$ cat src/rtl/alu_seq_pkg.sv
// ---------------------------------------------------------------------------
// Module : alu_seq_pkg
// Brief  : Shared types and constants for the ALU multiply sequencer.
// Rev    : 1.0 - initial release
// ---------------------------------------------------------------------------
`default_nettype none

package alu_seq_pkg;

  typedef enum logic [2:0] {
    IDLE   = 3'd0,
    ABS_A  = 3'd1,
    ABS_B  = 3'd2,
    MUL    = 3'd3,
    NEG_LO = 3'd4,
    NEG_HI = 3'd5,
    DONE   = 3'd6
  } mul_state_t;

  localparam logic [2:0] ALU_ROL = 3'b000;
  localparam logic [2:0] ALU_SLL = 3'b001;
  localparam logic [2:0] ALU_ROR = 3'b010;
  localparam logic [2:0] ALU_SRL = 3'b011;
  localparam logic [2:0] ALU_ADD = 3'b100;
  localparam logic [2:0] ALU_OR  = 3'b101;
  localparam logic [2:0] ALU_XOR = 3'b110;
  localparam logic [2:0] ALU_AND = 3'b111;

  localparam int MUL_ITERS = 16;

endpackage

`default_nettype wire

$ cat src/rtl/alu_mul_seq.sv
// ---------------------------------------------------------------------------
// Module : alu_mul_seq
// Brief  : Shift-and-add 16x16 multiplier sequencing the external shared ALU.
//          Optional signed support via `define MUL_SIGNED_EN.
// Rev    : 1.0 - initial release
// ---------------------------------------------------------------------------
`default_nettype none

module alu_mul_seq
  import alu_seq_pkg::*;
#(
  parameter int WIDTH = 16
) (
  input  logic             clk,
  input  logic             rst,
  input  logic             start,
  input  logic [WIDTH-1:0] mcand,
  input  logic [WIDTH-1:0] mplier,
  input  logic             sgn,
  output logic             busy,
  output logic             done,
  output logic [WIDTH-1:0] prod_hi,
  output logic [WIDTH-1:0] prod_lo,
  output logic [WIDTH-1:0] alu_A,
  output logic [WIDTH-1:0] alu_B,
  output logic [2:0]       alu_Op,
  output logic             alu_Cin,
  output logic             alu_invA,
  output logic             alu_invB,
  output logic             alu_sign,
  input  logic [WIDTH-1:0] alu_Out,
  input  logic             alu_cout
);

  localparam int CNT_W = $clog2(MUL_ITERS);

  mul_state_t       r_state;
  mul_state_t       w_next;
  logic [WIDTH-1:0] r_mcand;
  logic [CNT_W-1:0] r_cnt;
  logic             w_last;

  assign w_last = (r_cnt == CNT_W'(MUL_ITERS - 1));

`ifdef MUL_SIGNED_EN
  logic r_neg;
  logic r_borrow;
`else
  logic w_unused_sgn;
  assign w_unused_sgn = sgn;
`endif

  always_ff @(posedge clk or posedge rst) begin
    if (rst) r_state <= IDLE;
    else     r_state <= w_next;
  end

  always_comb begin
    w_next = r_state;
    case (r_state)
      IDLE: begin
        if (start) begin
`ifdef MUL_SIGNED_EN
          w_next = sgn ? ABS_A : MUL;
`else
          w_next = MUL;
`endif
        end
      end
`ifdef MUL_SIGNED_EN
      ABS_A:  w_next = ABS_B;
      ABS_B:  w_next = MUL;
      MUL:    if (w_last) w_next = r_neg ? NEG_LO : DONE;
      NEG_LO: w_next = NEG_HI;
      NEG_HI: w_next = DONE;
`else
      MUL:    if (w_last) w_next = DONE;
`endif
      DONE:    w_next = IDLE;
      default: w_next = IDLE;
    endcase
  end

  // ALU drive depends on state and registers only, never on start.
  always_comb begin
    busy     = (r_state != IDLE);
    done     = (r_state == DONE);
    alu_A    = '0;
    alu_B    = '0;
    alu_Op   = ALU_ADD;
    alu_Cin  = 1'b0;
    alu_invA = 1'b0;
    alu_invB = 1'b0;
    alu_sign = 1'b0;
    case (r_state)
      MUL: begin
        alu_A = prod_hi;
        alu_B = prod_lo[0] ? r_mcand : '0;
      end
`ifdef MUL_SIGNED_EN
      ABS_A: begin
        if (r_mcand[WIDTH-1]) begin
          alu_A    = r_mcand;
          alu_invA = 1'b1;
          alu_Cin  = 1'b1;
        end
      end
      ABS_B: begin
        if (prod_lo[WIDTH-1]) begin
          alu_A    = prod_lo;
          alu_invA = 1'b1;
          alu_Cin  = 1'b1;
        end
      end
      NEG_LO: begin
        alu_A    = prod_lo;
        alu_invA = 1'b1;
        alu_Cin  = 1'b1;
      end
      NEG_HI: begin
        alu_A    = prod_hi;
        alu_invA = 1'b1;
        alu_Cin  = r_borrow;
      end
`endif
      default: ;
    endcase
  end

  always_ff @(posedge clk or posedge rst) begin
    if (rst) begin
      prod_hi  <= '0;
      prod_lo  <= '0;
      r_mcand  <= '0;
      r_cnt    <= '0;
`ifdef MUL_SIGNED_EN
      r_neg    <= 1'b0;
      r_borrow <= 1'b0;
`endif
    end else begin
      case (r_state)
        IDLE: begin
          if (start) begin
            r_mcand <= mcand;
            prod_lo <= mplier;
            prod_hi <= '0;
            r_cnt   <= '0;
`ifdef MUL_SIGNED_EN
            r_neg   <= sgn & (mcand[WIDTH-1] ^ mplier[WIDTH-1]);
`endif
          end
        end
        MUL: begin
          // Carry-out becomes the new top bit as the pair shifts right.
          {prod_hi, prod_lo} <= {alu_cout, alu_Out, prod_lo[WIDTH-1:1]};
          r_cnt              <= r_cnt + CNT_W'(1);
        end
`ifdef MUL_SIGNED_EN
        ABS_A:  if (r_mcand[WIDTH-1]) r_mcand <= alu_Out;
        ABS_B:  if (prod_lo[WIDTH-1]) prod_lo <= alu_Out;
        NEG_LO: begin
          prod_lo  <= alu_Out;
          r_borrow <= alu_cout;
        end
        NEG_HI: prod_hi <= alu_Out;
`endif
        default: ;
      endcase
    end
  end

endmodule

`default_nettype wire

$ cat config.mk
export PLATFORM = asap7
export DESIGN_NAME = alu_mul_seq
export DESIGN_NICKNAME = d
export VERILOG_FILES = /design/src/rtl/alu_seq_pkg.sv /design/src/rtl/alu_mul_seq.sv
export SDC_FILE = /design/constraint.sdc
export NUM_CORES = 1
export LEC_CHECK = 0
export BUFFER_PORTS_ARGS = -buffer_cell BUFx2_ASAP7_75t_R
export CORE_MARGIN = 1
export CORE_UTILIZATION = 51
export CORNER = BC
export CTS_CLUSTER_SIZE = 12
export DETAILED_ROUTE_END_ITERATION = 6
export GPL_ROUTABILITY_DRIVEN = 1
export PLACE_DENSITY = 0.82
export REMOVE_ABC_BUFFERS = 1
export SYNTH_ARGS = -nofsm -noshare
export SYNTH_HDL_FRONTEND = slang
export SYNTH_SLANG_ARGS = --single-unit
$ cat constraint.sdc
# times in ps, capacitances in fF
create_clock -name clk -period 238 [get_ports clk]
set_clock_uncertainty 20 [all_clocks]
set_input_delay 71.4 -clock clk [delete_from_list [all_inputs] [get_ports clk]]
set_output_delay 71.4 -clock clk [all_outputs]
set_load 5 [all_outputs]
$ cat asap7_excerpts/config.mk
# Some lines of asap7/config.mk
# A value set with ?= is a default, which the design's own settings replace.
export DONT_USE_CELLS          = *x1p*_ASAP7* *xp*_ASAP7*
export DONT_USE_CELLS          += SDF* ICG*
export IO_PLACER_H             ?= M4
export IO_PLACER_V             ?= M5
export MIN_ROUTING_LAYER       ?= M2
export MIN_CLK_ROUTING_LAYER   ?= M4
export MAX_ROUTING_LAYER       ?= M7
$ cat asap7_excerpts/tech.lef
# Some lines of asap7/lef/asap7_tech_1x_201209.lef
LAYER M2
  TYPE ROUTING ;
  DIRECTION HORIZONTAL ;
  WIDTH 0.018 ;
  PITCH 0.045 0.036 ;
END M2
LAYER M3
  TYPE ROUTING ;
  DIRECTION VERTICAL ;
  PITCH 0.036 ;
  WIDTH 0.018 ;
END M3
LAYER M4
  TYPE ROUTING ;
  DIRECTION HORIZONTAL ;
  PITCH 0.048 ;
  WIDTH 0.024 ;
END M4
LAYER M5
  TYPE ROUTING ;
  DIRECTION VERTICAL ;
  PITCH 0.048 ;
  WIDTH 0.024 ;
END M5
LAYER M6
  TYPE ROUTING ;
  DIRECTION HORIZONTAL ;
  PITCH 0.064 ;
  WIDTH 0.032 ;
END M6
LAYER M7
  TYPE ROUTING ;
  DIRECTION VERTICAL ;
  PITCH 0.064 ;
  WIDTH 0.032 ;
  TYPE ROUTING ;
  DIRECTION VERTICAL ;
END M7
# Some lines of asap7/lef/asap7sc7p5t_28_R_1x_220121a.lef
SITE asap7sc7p5t
  CLASS CORE ;
  SIZE 0.054 BY 0.270 ;
END asap7sc7p5t
$ cat asap7_excerpts/setRC.tcl
# Some lines of asap7/setRC.tcl
# Resistance in kohm and capacitance in fF, per um of wire. Final timing uses extracted values instead.
set_layer_rc -layer M2 -resistance 4.62311E-02 -capacitance 1.84542E-01
set_layer_rc -layer M3 -resistance 3.63251E-02 -capacitance 1.53955E-01
set_layer_rc -layer M4 -resistance 2.03083E-02 -capacitance 1.89434E-01
set_layer_rc -layer M5 -resistance 1.93005E-02 -capacitance 1.71593E-01
set_layer_rc -layer M6 -resistance 1.18619E-02 -capacitance 1.76146E-01
set_layer_rc -layer M7 -resistance 1.25311E-02 -capacitance 1.47030E-01
set_wire_rc -signal -resistance 3.23151E-02 -capacitance 1.73323E-01
set_wire_rc -clock -resistance 5.13971E-02 -capacitance 1.44549E-01
$ cat asap7_excerpts/cells.lib
/* An excerpt, not the whole library; the values are those that the flow read. It holds, for a
   selection of cell families, the type with the most total area after synthesis of run 1. It also
   covers part of the worst setup path after synthesis of run 1. Some of that path's arcs have their
   delay table, in full. The other tables are samples, cut to their first index points. All files
   have the units and conditions of the first. Other cells, attributes and tables are omitted. */
/* asap7/lib/NLDM/asap7sc7p5t_INVBUF_RVT_FF_nldm_220122.lib.gz */
library (asap7sc7p5t_INVBUF_RVT_FF_nldm_211120) {
  delay_model : table_lookup;
  capacitive_load_unit (1,ff);
  leakage_power_unit : "1pW";
  time_unit : "1ps";
  voltage_unit : "1V";
  nom_temperature : 0;
  nom_voltage : 0.77;
  operating_conditions (PVT_0P77V_0C) {
    process : 1;
    temperature : 0;
    voltage : 0.77;
  }
  lu_table_template (delay_template_7x7_x1) {
    variable_1 : input_net_transition;
    variable_2 : total_output_net_capacitance;
  }
  cell (BUFx2_ASAP7_75t_R) {
    area : 0.0729;
    pin (Y) {
      direction : output;
      function : "A";
      max_capacitance : 92.16;
      timing () {
        related_pin : "A";
        timing_sense : positive_unate;
        timing_type : combinational;
        cell_fall (delay_template_7x7_x1) {
          index_1 ("5, 10, 20, 40, 80, 160, 320");
          index_2 ("1.44, 2.88, 5.76, 11.52, 23.04, 46.08, 92.16");
          values ( \
            "13.3951, 15.6055, 19.421, 26.363, 39.8217, 66.6058, 120.096", \
            "15.033, 17.2451, 21.0313, 27.9712, 41.4448, 68.2199, 121.71", \
            "18.1586, 20.3794, 24.1683, 31.066, 44.5322, 71.325, 124.821", \
            "22.9131, 25.2633, 29.1814, 36.1697, 49.6531, 76.4239, 129.922", \
            "29.5341, 32.0679, 36.0939, 43.2757, 56.7233, 83.4518, 136.725", \
            "38.7051, 41.5085, 45.8997, 53.2235, 66.7106, 93.3994, 146.873", \
            "51.8613, 55.0698, 59.9474, 67.7138, 81.4166, 108.192, 161.789" \
          );
        }
      }
    }
    pin (A) {
      direction : input;
      capacitance : 0.577042;
    }
  }
  cell (INVx1_ASAP7_75t_R) {
    area : 0.04374;
    leakage_power () {
      value : 32.6162;
    }
    pin (Y) {
      direction : output;
      function : "!A";
      max_capacitance : 46.08;
    }
    pin (A) {
      direction : input;
      capacitance : 0.683716;
    }
  }
}
/* asap7/lib/NLDM/asap7sc7p5t_OA_RVT_FF_nldm_211120.lib.gz */
library (asap7sc7p5t_OA_RVT_FF_nldm_211120) {
  cell (OA31x2_ASAP7_75t_R) {
    area : 0.2187;
    leakage_power () {
      value : 137.086;
    }
    pin (Y) {
      direction : output;
      function : "(A1 * B1) + (A2 * B1) + (A3 * B1)";
      max_capacitance : 92.16;
    }
    pin (A1) {
      direction : input;
      capacitance : 0.976859;
    }
    pin (A2) {
      direction : input;
      capacitance : 0.981166;
    }
    pin (A3) {
      direction : input;
      capacitance : 1.15869;
    }
    pin (B1) {
      direction : input;
      capacitance : 0.556164;
    }
  }
}
/* asap7/lib/NLDM/asap7sc7p5t_SIMPLE_RVT_FF_nldm_211120.lib.gz */
library (asap7sc7p5t_SIMPLE_RVT_FF_nldm_250407) {
  lu_table_template (delay_template_7x7) {
    variable_1 : input_net_transition;
    variable_2 : total_output_net_capacitance;
  }
  cell (NOR2x1_ASAP7_75t_R) {
    area : 0.08748;
    cell_leakage_power : 45.8729;
    leakage_power () {
      value : 45.8729;
    }
    pin (Y) {
      direction : output;
      function : "(!A * !B)";
      max_capacitance : 46.08;
    }
    pin (A) {
      direction : input;
      capacitance : 1.08944;
    }
    pin (B) {
      direction : input;
      capacitance : 1.10419;
    }
  }
  cell (OR4x1_ASAP7_75t_R) {
    area : 0.10206;
    pin (Y) {
      direction : output;
      function : "(A) + (B) + (C) + (D)";
      max_capacitance : 46.08;
      timing () {
        related_pin : "C";
        timing_sense : positive_unate;
        timing_type : combinational;
        cell_fall (delay_template_7x7) {
          index_1 ("5, 10, 20, 40, 80, 160, 320");
          index_2 ("0.72, 1.44, 2.88, 5.76, 11.52, 23.04, 46.08");
          values ( \
            "25.011, 27.8934, 32.5978, 40.5182, 54.6336, 81.568, 134.871", \
            "25.9044, 28.7735, 33.4832, 41.4054, 55.5268, 82.4623, 135.765", \
            "27.6714, 30.5369, 35.2469, 43.1719, 57.2928, 84.2386, 137.544", \
            "30.6466, 33.6204, 38.3894, 46.3987, 60.5524, 87.5018, 140.802", \
            "35.292, 38.3431, 43.2666, 51.441, 65.8672, 92.9728, 146.29", \
            "43.4682, 46.7068, 51.8352, 60.2463, 74.8031, 102.075, 155.58", \
            "58.0273, 61.5575, 67.1063, 75.9418, 90.8791, 118.162, 171.656" \
          );
        }
      }
    }
    pin (A) {
      direction : input;
      capacitance : 0.65693;
    }
    pin (B) {
      direction : input;
      capacitance : 0.613645;
    }
    pin (C) {
      direction : input;
      capacitance : 0.612334;
    }
    pin (D) {
      direction : input;
      capacitance : 0.630443;
    }
  }
}
/* asap7/lib/NLDM/asap7sc7p5t_SEQ_RVT_FF_nldm_220123.lib */
library (asap7sc7p5t_SEQ_RVT_FF_nldm_220123) {
  lu_table_template (delay_template_7x7) {
    variable_1 : input_net_transition;
    variable_2 : total_output_net_capacitance;
  }
  power_lut_template (passive_power_template_7x1) {
    variable_1 : input_transition_time;
  }
  cell (DFFASRHQNx1_ASAP7_75t_R) {
    area : 0.37908;
    leakage_power () {
      value : 190.671;
    }
    pin (QN) {
      direction : output;
      function : "IQN";
      max_capacitance : 46.08;
      timing () {
        related_pin : "CLK";
        timing_sense : non_unate;
        timing_type : rising_edge;
        cell_fall (delay_template_7x7) {
          index_1 ("5, 10, 20, 40, 80, 160, 320");
          index_2 ("0.72, 1.44, 2.88, 5.76, 11.52, 23.04, 46.08");
          values ( \
            "36.5224, 40.4407, 46.7566, 56.3899, 71.9257, 99.6584, 153.253", \
            "38.0546, 41.9779, 48.2945, 57.9249, 73.4601, 101.169, 154.744", \
            "40.8568, 44.7739, 51.0991, 60.73, 76.2625, 103.966, 157.508", \
            "45.0069, 48.9207, 55.2367, 64.8754, 80.4174, 108.155, 161.747", \
            "50.5199, 54.4289, 60.7485, 70.3828, 85.9414, 113.695, 167.257", \
            "57.7569, 61.6462, 67.9493, 77.5765, 93.1119, 120.851, 174.49", \
            "66.8251, 70.6945, 76.9778, 86.5942, 102.135, 129.85, 183.41" \
          );
        }
      }
    }
    pin (CLK) {
      direction : input;
      capacitance : 0.503152;
      internal_power () {
        when : "(!D * !RESETN * !SETN * !QN)";
        rise_power (passive_power_template_7x1) {
          index_1 ("5, 10, 20");
          values ( \
            "0.3345, 0.32966, 0.324972" \
          );
        }
      }
    }
    pin (D) {
      direction : input;
      capacitance : 0.623429;
    }
    pin (RESETN) {
      direction : input;
      capacitance : 0.802909;
    }
    pin (SETN) {
      direction : input;
      capacitance : 1.16446;
    }
    ff (IQN,IQNN) {
      clear : "!SETN";
      clocked_on : "CLK";
      next_state : "!D";
      preset : "!RESETN";
    }
  }
}
==> Cells and area after synthesis of run 1, for the excerpt's cell types <==
{ "synth_cells_by_type": {"columns": ["cell_type", "n", "area_um2"], "rows": [
  ["DFFASRHQNx1", 55, 20.849],
  ["OA31x2", 17, 3.718],
  ["NOR2x1", 34, 2.974],
  ["INVx1", 56, 2.449],
  ["OR4x1", 16, 1.633],
  ["BUFx2", 22, 1.604],
  ["types not in the excerpt (19)", 116, 11.416],
  ["total", 316, 44.644]
]} }

==> Cell delays on the worst setup path before layout of run 1 <==
OpenSTA, ideal clock, no wires.
{ "synth_launch": {"path_type": "flip-flop to output port", "launch_clk_at_ps": 0.0} }
{ "synth_path_arcs": {"columns": ["cell_type", "pins", "edge_in_out", "input_transition_ps", "fanout", "load_cap_fF", "arc_delay_ps"], "rows": [
  ["DFFASRHQNx1", "CLK to QN", "rise to fall", 0.0, 3, 2.28, 42.6],
  ["BUFx2", "A to Y", "fall to fall", 23.6, 10, 6.25, 25.7],
  ["OR4x1", "C to Y", "fall to fall", 18.7, 1, 0.69, 27.3],
  ["BUFx3", "A to Y", "fall to fall", 9.9, 7, 7.31, 19.4],
  ["BUFx3", "A to Y", "fall to fall", 15.2, 10, 11.02, 24.1],
  ["NOR2x1", "B to Y", "fall to rise", 21.2, 1, 5.00, 22.2]
]} }
{ "synth_path_end": {"t_arrival_ps": 161.3, "required_ps": 146.6, "path_slack_ps": -14.7} }

==> flow_summary_export.csv, run 1 <==
group,metric,value,unit
outcome,status,"finished with violations",
outcome,violations,"setup timing",
yosys,ys_types,25,
timing,slew_headroom,0.726,
yosys,ys_seq_area_frac,0.467,
clocking,clk_latency,43,ps
routing,vias_per_cell,6.29,
global_route,grt.overflow.total,0,
setup_path,crit_fanout,8,
timing,rsz0062_at_grt,"yes",
setup_path,r2r_cells,6,
worst_hold_path,min_path_cells,2,
clocking,clk_pin_slew,36,ps
clocking,clk_path_buf_depth,2,
timing,period_share,1.15,
setup_path,critPathLaunchType,"flip-flop",
worst_hold_path,hold_class,"in2reg",
placement,dp_slack,12.3,ps
setup_path,crit-reg2reg-capture,"prod_lo[5]$_DFFE_PP0P_",
die,core_area,85.3,um^2
die,die_x,11.4,um
die,die_area,129,um^2
power_and_ir_drop,leakage,32.0,nW
timing,tightest_slew,87.6,ps
timing,min_period,275,ps
setup_path,cp.required,147,ps
power_and_ir_drop,ir_drop,10.8,mV
yosys,yosys_warnings,1,
global_route,grt_pass1_vias,3431,
routing,route.m4.wl,114,um
setup_path,cp-end-kind,"output port",
yosys,ys_seq_elements,55,
timing,timing.fmax,3640,MHz
clocking,cts_tree,"done",
routing,highest_layer,"M5",
cells_and_area,area_growth,36.1,%
cells_and_area,drive_gt1_frac,0.473,
die,pin_count,126,
global_route,grt_max_degree,35,
setup_path,worstPathArrival,183,ps
routing,drc,0,
setup_path,path_class,"reg2out",
cells_and_area,nets,553,
routing,wl,1.03,mm
timing,maxSlewViolCount,0,
worst_hold_path,hold_end,"r_mcand[4]$_DFFE_PP0P_",
placement,dp_hpwl,722,um
routing,num_vias,3579,
worst_hold_path,hp-start,"mcand[4]",
clocking,cts.sink_count,55,
yosys,syn-cell-area,44.6,um^2
routing,routedLengthm2,324,um
die,num_rows,34,
cells_and_area,diodes,0,
cells_and_area,fillers,441,
die,start_util,0.524,
job,max-cap-violations,0,
yosys,syn_avg_cell_area,0.141,um^2
cells_and_area,multiInputGateArea,19.0,um^2
timing,setup_viol,34,
timing,finalHoldViolCount,0,
yosys,synth_cells,316,
clocking,cts_root_buf,"BUFx2",
global_route,grt_usage,0.0989,
cells_and_area,fin_util,0.713,
routing,ant_nets,0,
clocking,cts_hold_buf,0,
setup_path,rr_startpoint,"r_state[2]$_DFFE_PP0P_",
timing,fin_ws,-36.7,ps
routing,wire_per_inst,1.82,um
routing,dr.pass1.iters,4,
placement,io_buffer_count,117,
global_route,grt_pass1_wl,1.62,mm
timing,fin_setup_tns,-1152,ps
routing,drt_iter0_markers,79,
cells_and_area,seqCellArea,20.8,um^2
die,fp.dieH,11.4,um
clocking,cts_max_level,2,
setup_path,r2r_slack,7,ps
clocking,cts_made_buffers,5,
routing,dr_wl_m3,516,um
power_and_ir_drop,power_density,36300,nW/um^2
placement,routabilityCongestion,0.519,
critical path, stage by stage (launching register included):
cell and delay, ps:
DFFASRHQNx1 51, INVx2 7, OR4x1 31, BUFx6f 22, NOR2x1 9, BUFx3 17
metrics by stage:
| step | instances | area [um^2] | hold WS (ps) | total power [mW] |
|---|---|---|---|---|
| after global routing | 569 | 60.8 | 16.2 | 2.27 |
| after detailed placement | 544 | 56.8 | 28.1 | 1.92 |
| after global placement | 544 | 56.8 | 28.2 | 1.91 |
| after CTS | 568 | 60.4 | 18.4 | 2.20 |
| final | 569 | 60.8 | 19.4 | 2.20 |
| after floorplan | 343 | 44.6 | 26.9 | 1.63 |
cells by family (layout without fill, tap and decap cells):
kind of cell           after synthesis  count (layout)  share of synthesized area
and+or+nand+nor                    112             112                      0.227
buffers and inverters               90             215                      0.116
AOI/OAI and AO/OA                   57              57                      0.188
DFF                                 55              55                      0.467
other                                2              62                    0.00196
report_power, final:
part	total [mW]	switching (mW)	internal (mW)	leakage, nW
clock network	0.174	0.106	0.0681	0.533
registers	0.701	0.114	0.587	6.29
logic	1.33	0.707	0.621	25.2
cell usage after synthesis:
cell         number  area, um^2
DFFASRHQNx1      55        20.8
INVx2             1      0.0583
NAND2x1           3       0.262
AOI21x1           1       0.117
TIEHIx1           1      0.0437
NOR2x1           34        2.97
OR2x2            17        1.49
OA31x2           17        3.72
AND2x2           16        1.40
OR3x1             2       0.175
BUFx4f            1       0.117
NOR3x1            1       0.160
AND3x1           21        1.84
BUFx6f            1       0.146
BUFx2            22        1.60
OR4x1            16        1.63
AO21x1            3       0.262
OAI21x1           1       0.117
OA21x2           16        1.63
INVx1            56        2.45
AND4x1            2       0.204
AO32x1           16        1.87
BUFx3             9       0.787
AO31x2            3       0.700
TIELOx1           1      0.0437
cell type report:
cell class	count	area share
Clock buffer	8	0.0122
Inverter	57	0.0417
Multi-Input combinational cell	169	0.313
Sequential cell	55	0.343
Tap cell	68	0.0326
Tie cell	62	0.0446
Timing Repair Buffer	150	0.213
metal layers:
layer,vias to the layer above,global-route usage
M7,-,0
M6,0,0
M5,0,0.0404
M4,85,0.0271
M3,289,0.205
M2,1875,0.212
M1,1330,-
placed cells by master, fill, tap and decap left out, drive strengths merged, types with 3 or more instances in the layout:
cell	synthesis	layout
AO32	16	16
NAND2	3	3
AO31	3	3
OR4	16	16
TIELO	1	6
BUF	33	158
INV	57	57
DFFASRHQN	55	55
OA31	17	17
AND2	16	16
AO21	3	3
AND3	21	21
TIEHI	1	56
OA21	16	16
OR2	17	17
NOR2	34	34
how the worst max path moves through the flow:
| stage | from | to | slack [ps] | depth (start not counted) |
|---|---|---|---|---|
| finish | r_state[2]$_DFFE_PP0P_ | alu_B[10] | -37 | 5 |
| global route | r_state[2]$_DFFE_PP0P_ | alu_B[6] | -43 | 5 |
| CTS | r_state[2]$_DFFE_PP0P_ | alu_B[13] | -38 | 5 |
| detailed placement | start | prod_lo[7]$_DFFE_PP0P_ | 12 | 5 |
| global placement | start | prod_lo[5]$_DFFE_PP0P_ | 13 | 5 |
| floorplan | r_state[2]$_DFFE_PP0P_ | prod_hi[0]$_DFFE_PP0P_ | -156 | 3 |
registers in the layout (all words and copies together), names as in the netlist:
name     count
r_cnt        4
prod_lo     16
r_state      3
prod_hi     16
r_mcand     16
what timing repair did:
action | in CTS | in global routing
gates resized for setup | 60 | 12
endpoints found under the setup margin | 34 | 44
setup buffers | 9 | 4
cloned | 7 | 0
pin swaps | 6 | 2
Note: power is estimated with default switching activity, not from simulation.
==> inputs of run 2 (changes only) <==
--- a/config.mk
+++ b/config.mk
@@ -6,14 +6,15 @@
 export NUM_CORES = 1
 export LEC_CHECK = 0
 export BUFFER_PORTS_ARGS = -buffer_cell BUFx2_ASAP7_75t_R
-export CORE_MARGIN = 1
+export CORE_MARGIN = 0.75
 export CORE_UTILIZATION = 51
 export CORNER = BC
 export CTS_CLUSTER_SIZE = 12
 export DETAILED_ROUTE_END_ITERATION = 6
 export GPL_ROUTABILITY_DRIVEN = 1
-export PLACE_DENSITY = 0.82
+export PLACE_DENSITY_LB_ADDON = 0.25
 export REMOVE_ABC_BUFFERS = 1
+export SKIP_CTS_REPAIR_TIMING = 1
 export SYNTH_ARGS = -nofsm -noshare
 export SYNTH_HDL_FRONTEND = slang
 export SYNTH_SLANG_ARGS = --single-unit
==> run 2 against run 1 <==
The run still ends with setup timing unresolved. Largest power group unchanged. Count of clock-buffer cells in the layout is 1 lower. Critical path type unchanged. Non-clock buffer count down 6. Fmax decreased by 0.40%. Critical endpoint is now alu_A[13]. Via count shrank 0.89%. Global-route usage shrank 0.68 points. Critical path depth unchanged. Largest cell class unchanged. Combinational power hardly changed. Clock power grew 9%. Die area is 8.6% lower. Flip-flop and latch count unchanged. Sequential share of layout area about the same.
==> flow_summary_export.csv, run 2 (same netlist as run 1, synthesis figures left out) <==
group,metric,value,unit
outcome,status,"finished with violations",
outcome,violations,"setup timing",
cells_and_area,fin_util,0.708,
setup_path,r2r_slack,-0.6,ps
power_and_ir_drop,power_density,36300,nW/um^2
clocking,cts_tree,"done",
clocking,clk_latency,44,ps
cells_and_area,nets,548,
timing,maxSlewViolCount,0,
routing,wl,969,um
setup_path,crit-reg2reg-capture,"prod_hi[11]$_DFFE_PP0P_",
timing,slew_headroom,0.686,
cells_and_area,diodes,0,
setup_path,crit_fanout,8,
cells_and_area,drive_gt1_frac,0.462,
cells_and_area,reg_top3,"prod_hi x16, prod_lo x16, r_mcand x16",
timing,period_share,1.16,
die,num_rows,34,
power_and_ir_drop,leakage,32.3,nW
die,fp.dieH,10.9,um
setup_path,setup.worst_path.end,"alu_A[13]",
global_route,grt.overflow.total,0,
global_route,grt_pass1_vias,3349,
worst_hold_path,hold_class,"in2reg",
timing,fin_ws,-37.8,ps
setup_path,worstPathArrival,184,ps
global_route,grt_max_degree,56,
clocking,cts_root_buf,"BUFx2",
timing,finalHoldViolCount,0,
die,start_util,0.521,
routing,dr.pass1.iters,4,
setup_path,critPathLaunchType,"flip-flop",
routing,ant_nets,0,
power_and_ir_drop,p_comb_frac,0.596,
die,core_area,85.8,um^2
setup_path,r2r_cells,9,
setup_path,cp.required,147,ps
setup_path,worstSetupStartpoint,"r_state[1]$_DFFE_PP0P_",
routing,drt_iter0_markers,107,
clocking,clk_pin_slew,36,ps
setup_path,rr_startpoint,"r_state[1]$_DFFE_PP0P_",
job,max-cap-violations,0,
timing,min_period,276,ps
die,die_area,118,um^2
power_and_ir_drop,ir_drop,8.53,mV
power_and_ir_drop,power.total,2.20,mW
die,die_x,10.9,um
power_and_ir_drop,pwr-share-seq,0.318,
routing,wire_per_inst,1.72,um
routing,num_vias,3547,
cells_and_area,area_growth,36.0,%
timing,tightest_slew,101,ps
placement,placed_cells,540,
clocking,cts_made_buffers,5,
power_and_ir_drop,p_clk_frac,0.086,
placement,routabilityCongestion,0.538,
power_and_ir_drop,p_int,1.28,mW
global_route,grt_pass1_wl,1.46,mm
clocking,clk_path_buf_depth,2,
power_and_ir_drop,p_sw_frac,0.417,
timing,timing.fmax,3630,MHz
placement,dp_slack,6.92,ps
placement,io_buffer_count,117,
routing,drc,0,
placement,dp_hpwl,635,um
cells_and_area,layout_common_cells,"BUFx2, TIEHIx1, INVx1, DFFASRHQNx1, BUFx3",
global_route,grt_usage,0.0922,
cells_and_area,fillers,452,
clocking,cts.sink_count,55,
timing,holdWs,18.3,ps
setup_path,cp-end-kind,"output port",
die,pin_count,126,
routing,vias_per_cell,6.29,
cells_and_area,final_common_cell,"BUFx2",
clocking,cts_max_level,2,
timing,setup_viol,38,
cells_and_area,stdcell_count,564,
power_and_ir_drop,netSwitchingPower,918,uW
timing,rsz0062_at_grt,"yes",
setup_path,path_class,"reg2out",
run 2: cell count changes in the layout (fill, tap and decap cells not counted), sizes merged:
cell,before,now
AND2,16,17
BUF,158,151
INV,57,58
run 2: per-layer routing:
| layer | routed length (um) | GRT usage | part of all wire |
|---|---|---|---|
| M7 | 0 | 0 | 0 |
| M6 | 0 | 0 | 0 |
| M5 | 53 | 0.0407 | 0.055 |
| M4 | 103 | 0.0264 | 0.11 |
| M3 | 472 | 0.184 | 0.49 |
| M2 | 338 | 0.201 | 0.35 |
run 2: metrics by stage:
stage	area, um^2	setup TNS, ps
after floorplan	44.6	-9939
after global placement	56.6	0
after detailed placement	56.6	0
after CTS	57.4	-1399
after global routing	60.7	-1532
final	60.7	-1187
run 2: layout make-up:
| type | count | area (um^2) | share of cell area |
|---|---|---|---|
| Sequential cell | 55 | 20.8 | 0.343 |
| Multi-Input combinational cell | 170 | 19.1 | 0.314 |
| Timing Repair Buffer | 144 | 12.7 | 0.209 |
| Tie cell | 62 | 2.71 | 0.0447 |
| Inverter | 57 | 2.54 | 0.0418 |
| Tap cell | 68 | 1.98 | 0.0327 |
| Clock buffer | 7 | 0.773 | 0.0127 |
| Clock inverter | 1 | 0.0729 | 0.00120 |
run 2: critical path, stage by stage (launching register included):
cell         delay [ps]
DFFASRHQNx1          55
BUFx3                20
NOR2x2               12
BUFx6f               17
AND3x1               19
BUFx3                17
run 2: power groups by stage:
stage                     Clock (mW)  Sequential [mW]  Combinational [mW]
after floorplan                    0            0.726               0.908
after global placement             0            0.712                1.18
after detailed placement           0            0.713                1.20
after CTS                      0.191            0.703                1.20
after global routing           0.200            0.710                1.36
final                          0.189            0.700                1.31
run 2: how the worst min path moves through the flow:
| stage | from | cells past startpoint | slack, ps | end |
|---|---|---|---|---|
| final | mcand[12] | 2 | 18 | r_mcand[12]$_DFFE_PP0P_ |
| after global routing | alu_Out[8] | 2 | 15 | prod_hi[7]$_DFFE_PP0P_ |
| after global placement | prod_hi[4]$_DFFE_PP0P_ | 2 | 28 | prod_hi[4]$_DFFE_PP0P_ |
| after floorplan | r_cnt[3]$_DFFE_PP0P_ | 1 | 27 | r_cnt[3]$_DFFE_PP0P_ |
| after detailed placement | prod_hi[5]$_DFFE_PP0P_ | 2 | 28 | prod_hi[5]$_DFFE_PP0P_ |
| after CTS | mcand[3] | 2 | 18 | r_mcand[3]$_DFFE_PP0P_ |
==> inputs of run 3 (changes only) <==
--- a/config.mk
+++ b/config.mk
@@ -7,7 +7,7 @@
 export LEC_CHECK = 0
 export BUFFER_PORTS_ARGS = -buffer_cell BUFx2_ASAP7_75t_R
 export CORE_MARGIN = 0.75
-export CORE_UTILIZATION = 51
+export CORE_UTILIZATION = 55
 export CORNER = BC
 export CTS_CLUSTER_SIZE = 12
 export DETAILED_ROUTE_END_ITERATION = 6
==> constraint.sdc (replaced) <==
# times in ps, capacitances in fF
create_clock -name clk -period 330 [get_ports clk]
set_clock_uncertainty 20 [all_clocks]
set_input_delay 99 -clock clk [delete_from_list [all_inputs] [get_ports clk]]
set_output_delay 99 -clock clk [all_outputs]
set_load 5 [all_outputs]
==> run 3 against run 2 <==
The run now ends clean. Core utilization barely moved. Hold slack improved by 10 ps. Combinational power fell by 36%. First-iteration DRC count rose by 33%. Sequential share of layout area rose by 2.5 points. Via count fell by 5.0%. Clock power fell by 34%. Sequential power fell by 28%. Critical path depth fell by 1.
==> flow_summary_export.csv, run 3 (same netlist as run 1, synthesis figures left out) <==
group,metric,value,unit
cells_and_area,layout_common_cells,"BUFx2, INVx1, TIEHIx1, DFFASRHQNx1, NOR2x1",
cells_and_area,reg_top3,"prod_hi x16, prod_lo x16, r_mcand x16",
power_and_ir_drop,netSwitchingPower,640,uW
clocking,cts.sink_count,55,
clocking,clk_path_buf_depth,2,
die,fp.dieH,10.5,um
power_and_ir_drop,pwr-share-seq,0.344,
die,num_rows,33,
power_and_ir_drop,p_clk_frac,0.084,
routing,num_vias,3369,
timing,holdWs,28.6,ps
global_route,grt_max_degree,56,
cells_and_area,nets,529,
setup_path,critPathLaunchType,"flip-flop",
timing,timing.fmax,3080,MHz
routing,wl,885,um
power_and_ir_drop,p_sw_frac,0.434,
worst_hold_path,hp-start,"prod_hi[3]$_DFFE_PP0P_",
cells_and_area,area_growth,26.7,%
setup_path,path_class,"reg2out",
power_and_ir_drop,p_comb_frac,0.572,
setup_path,cp.required,211,ps
power_and_ir_drop,power_density,26000,nW/um^2
timing,slew_headroom,0.552,
placement,dp_slack,58.0,ps
power_and_ir_drop,ir_drop,5.82,mV
placement,dpl_cell_area,55.9,um^2
timing,fin_ws,4.92,ps
setup_path,worstSetupStartpoint,"r_state[0]$_DFFE_PP0P_",
setup_path,crit_fanout,40,
timing,min_period,325,ps
placement,routabilityCongestion,0.558,
setup_path,rr_startpoint,"r_state[2]$_DFFE_PP0P_",
clocking,clk_pin_slew,38,ps
timing,period_share,0.985,
routing,ant_nets,0,
timing,finalHoldViolCount,0,
die,die_x,10.5,um
routing,routedLengthm2,304,um
die,core_area,79.9,um^2
job,max-cap-violations,0,
die,start_util,0.559,
global_route,grt_pass1_wl,1.45,mm
placement,placed_cells,535,
routing,dr.pass1.iters,4,
cells_and_area,stdcell_count,543,
cells_and_area,diodes,0,
die,die_area,110,um^2
placement,dp_hpwl,625,um
cells_and_area,fin_area,56.6,um^2
power_and_ir_drop,leakage,26.2,nW
cells_and_area,drive_gt1_frac,0.428,
global_route,grt_usage,0.0994,
power_and_ir_drop,power.total,1.47,mW
routing,wire_per_inst,1.63,um
clocking,cts_made_buffers,5,
clocking,cts_tree,"done",
cells_and_area,fillers,450,
timing,maxSlewViolCount,0,
routing,route.m4.wl,102,um
global_route,grt_pass1_vias,3303,
worst_hold_path,hold_class,"reg2reg",
timing,rsz0062_at_grt,"no",
setup_path,cp-end-kind,"output port",
routing,dr_wl_m3,419,um
routing,drc,0,
placement,io_buffer_count,117,
routing,drt_iter0_markers,142,
outcome,status,"finished clean",
die,pin_count,126,
power_and_ir_drop,p_int,834,uW
global_route,grt.overflow.total,0,
timing,tightest_slew,143,ps
setup_path,worstPathArrival,206,ps
timing,setup_viol,0,
cells_and_area,fin_util,0.708,
clocking,clk_latency,44,ps
clocking,cts_max_level,2,
cells_and_area,final_common_cell,"BUFx2",
timing,fin_setup_tns,0,ps
routing,vias_per_cell,6.20,
clocking,cts_root_buf,"BUFx2",
-- run 3: worst paths after layout --
kind	end	slack (ps)	cells past startpoint
min in group asynchronous	prod_hi[14]$_DFFE_PP0P_	57	3
worst max register to register	r_cnt[3]$_DFFE_PP0P_	71	5
worst min-delay path	prod_hi[3]$_DFFE_PP0P_	29	2
max in group asynchronous	r_mcand[3]$_DFFE_PP0P_	189	3
worst min register to register	prod_hi[3]$_DFFE_PP0P_	29	2
worst max-delay path	alu_A[14]	5	4
-- run 3: area by class of cell --
cell class,count,area (um^2),share of cell area
Sequential cell,55,20.8,0.368
Multi-Input combinational cell,169,18.5,0.328
Timing Repair Buffer,126,9.32,0.165
Tie cell,62,2.71,0.0479
Inverter,57,2.51,0.0443
Tap cell,66,1.92,0.0340
Clock buffer,6,0.539,0.00953
Clock inverter,2,0.190,0.00335
-- run 3: power groups by stage --
stage	clock network, mW	registers, mW	logic [mW]
finish	0.124	0.507	0.842
global route	0.131	0.515	0.878
CTS	0.125	0.508	0.845
detailed placement	0	0.515	0.843
global placement	0	0.512	0.836
floorplan	0	0.524	0.655
-- run 3: per-layer routing --
metal,part of all wire,track usage
M7,0,0
M6,0,0
M5,0.066,0.0410
M4,0.12,0.0298
M3,0.47,0.192
M2,0.34,0.227
-- run 3: critical path, cell delays in order (launching register included) --
cell and delay, ps:
DFFASRHQNx1 59, NOR2x1 12, BUFx3 37, AND3x1 23, BUFx2 20
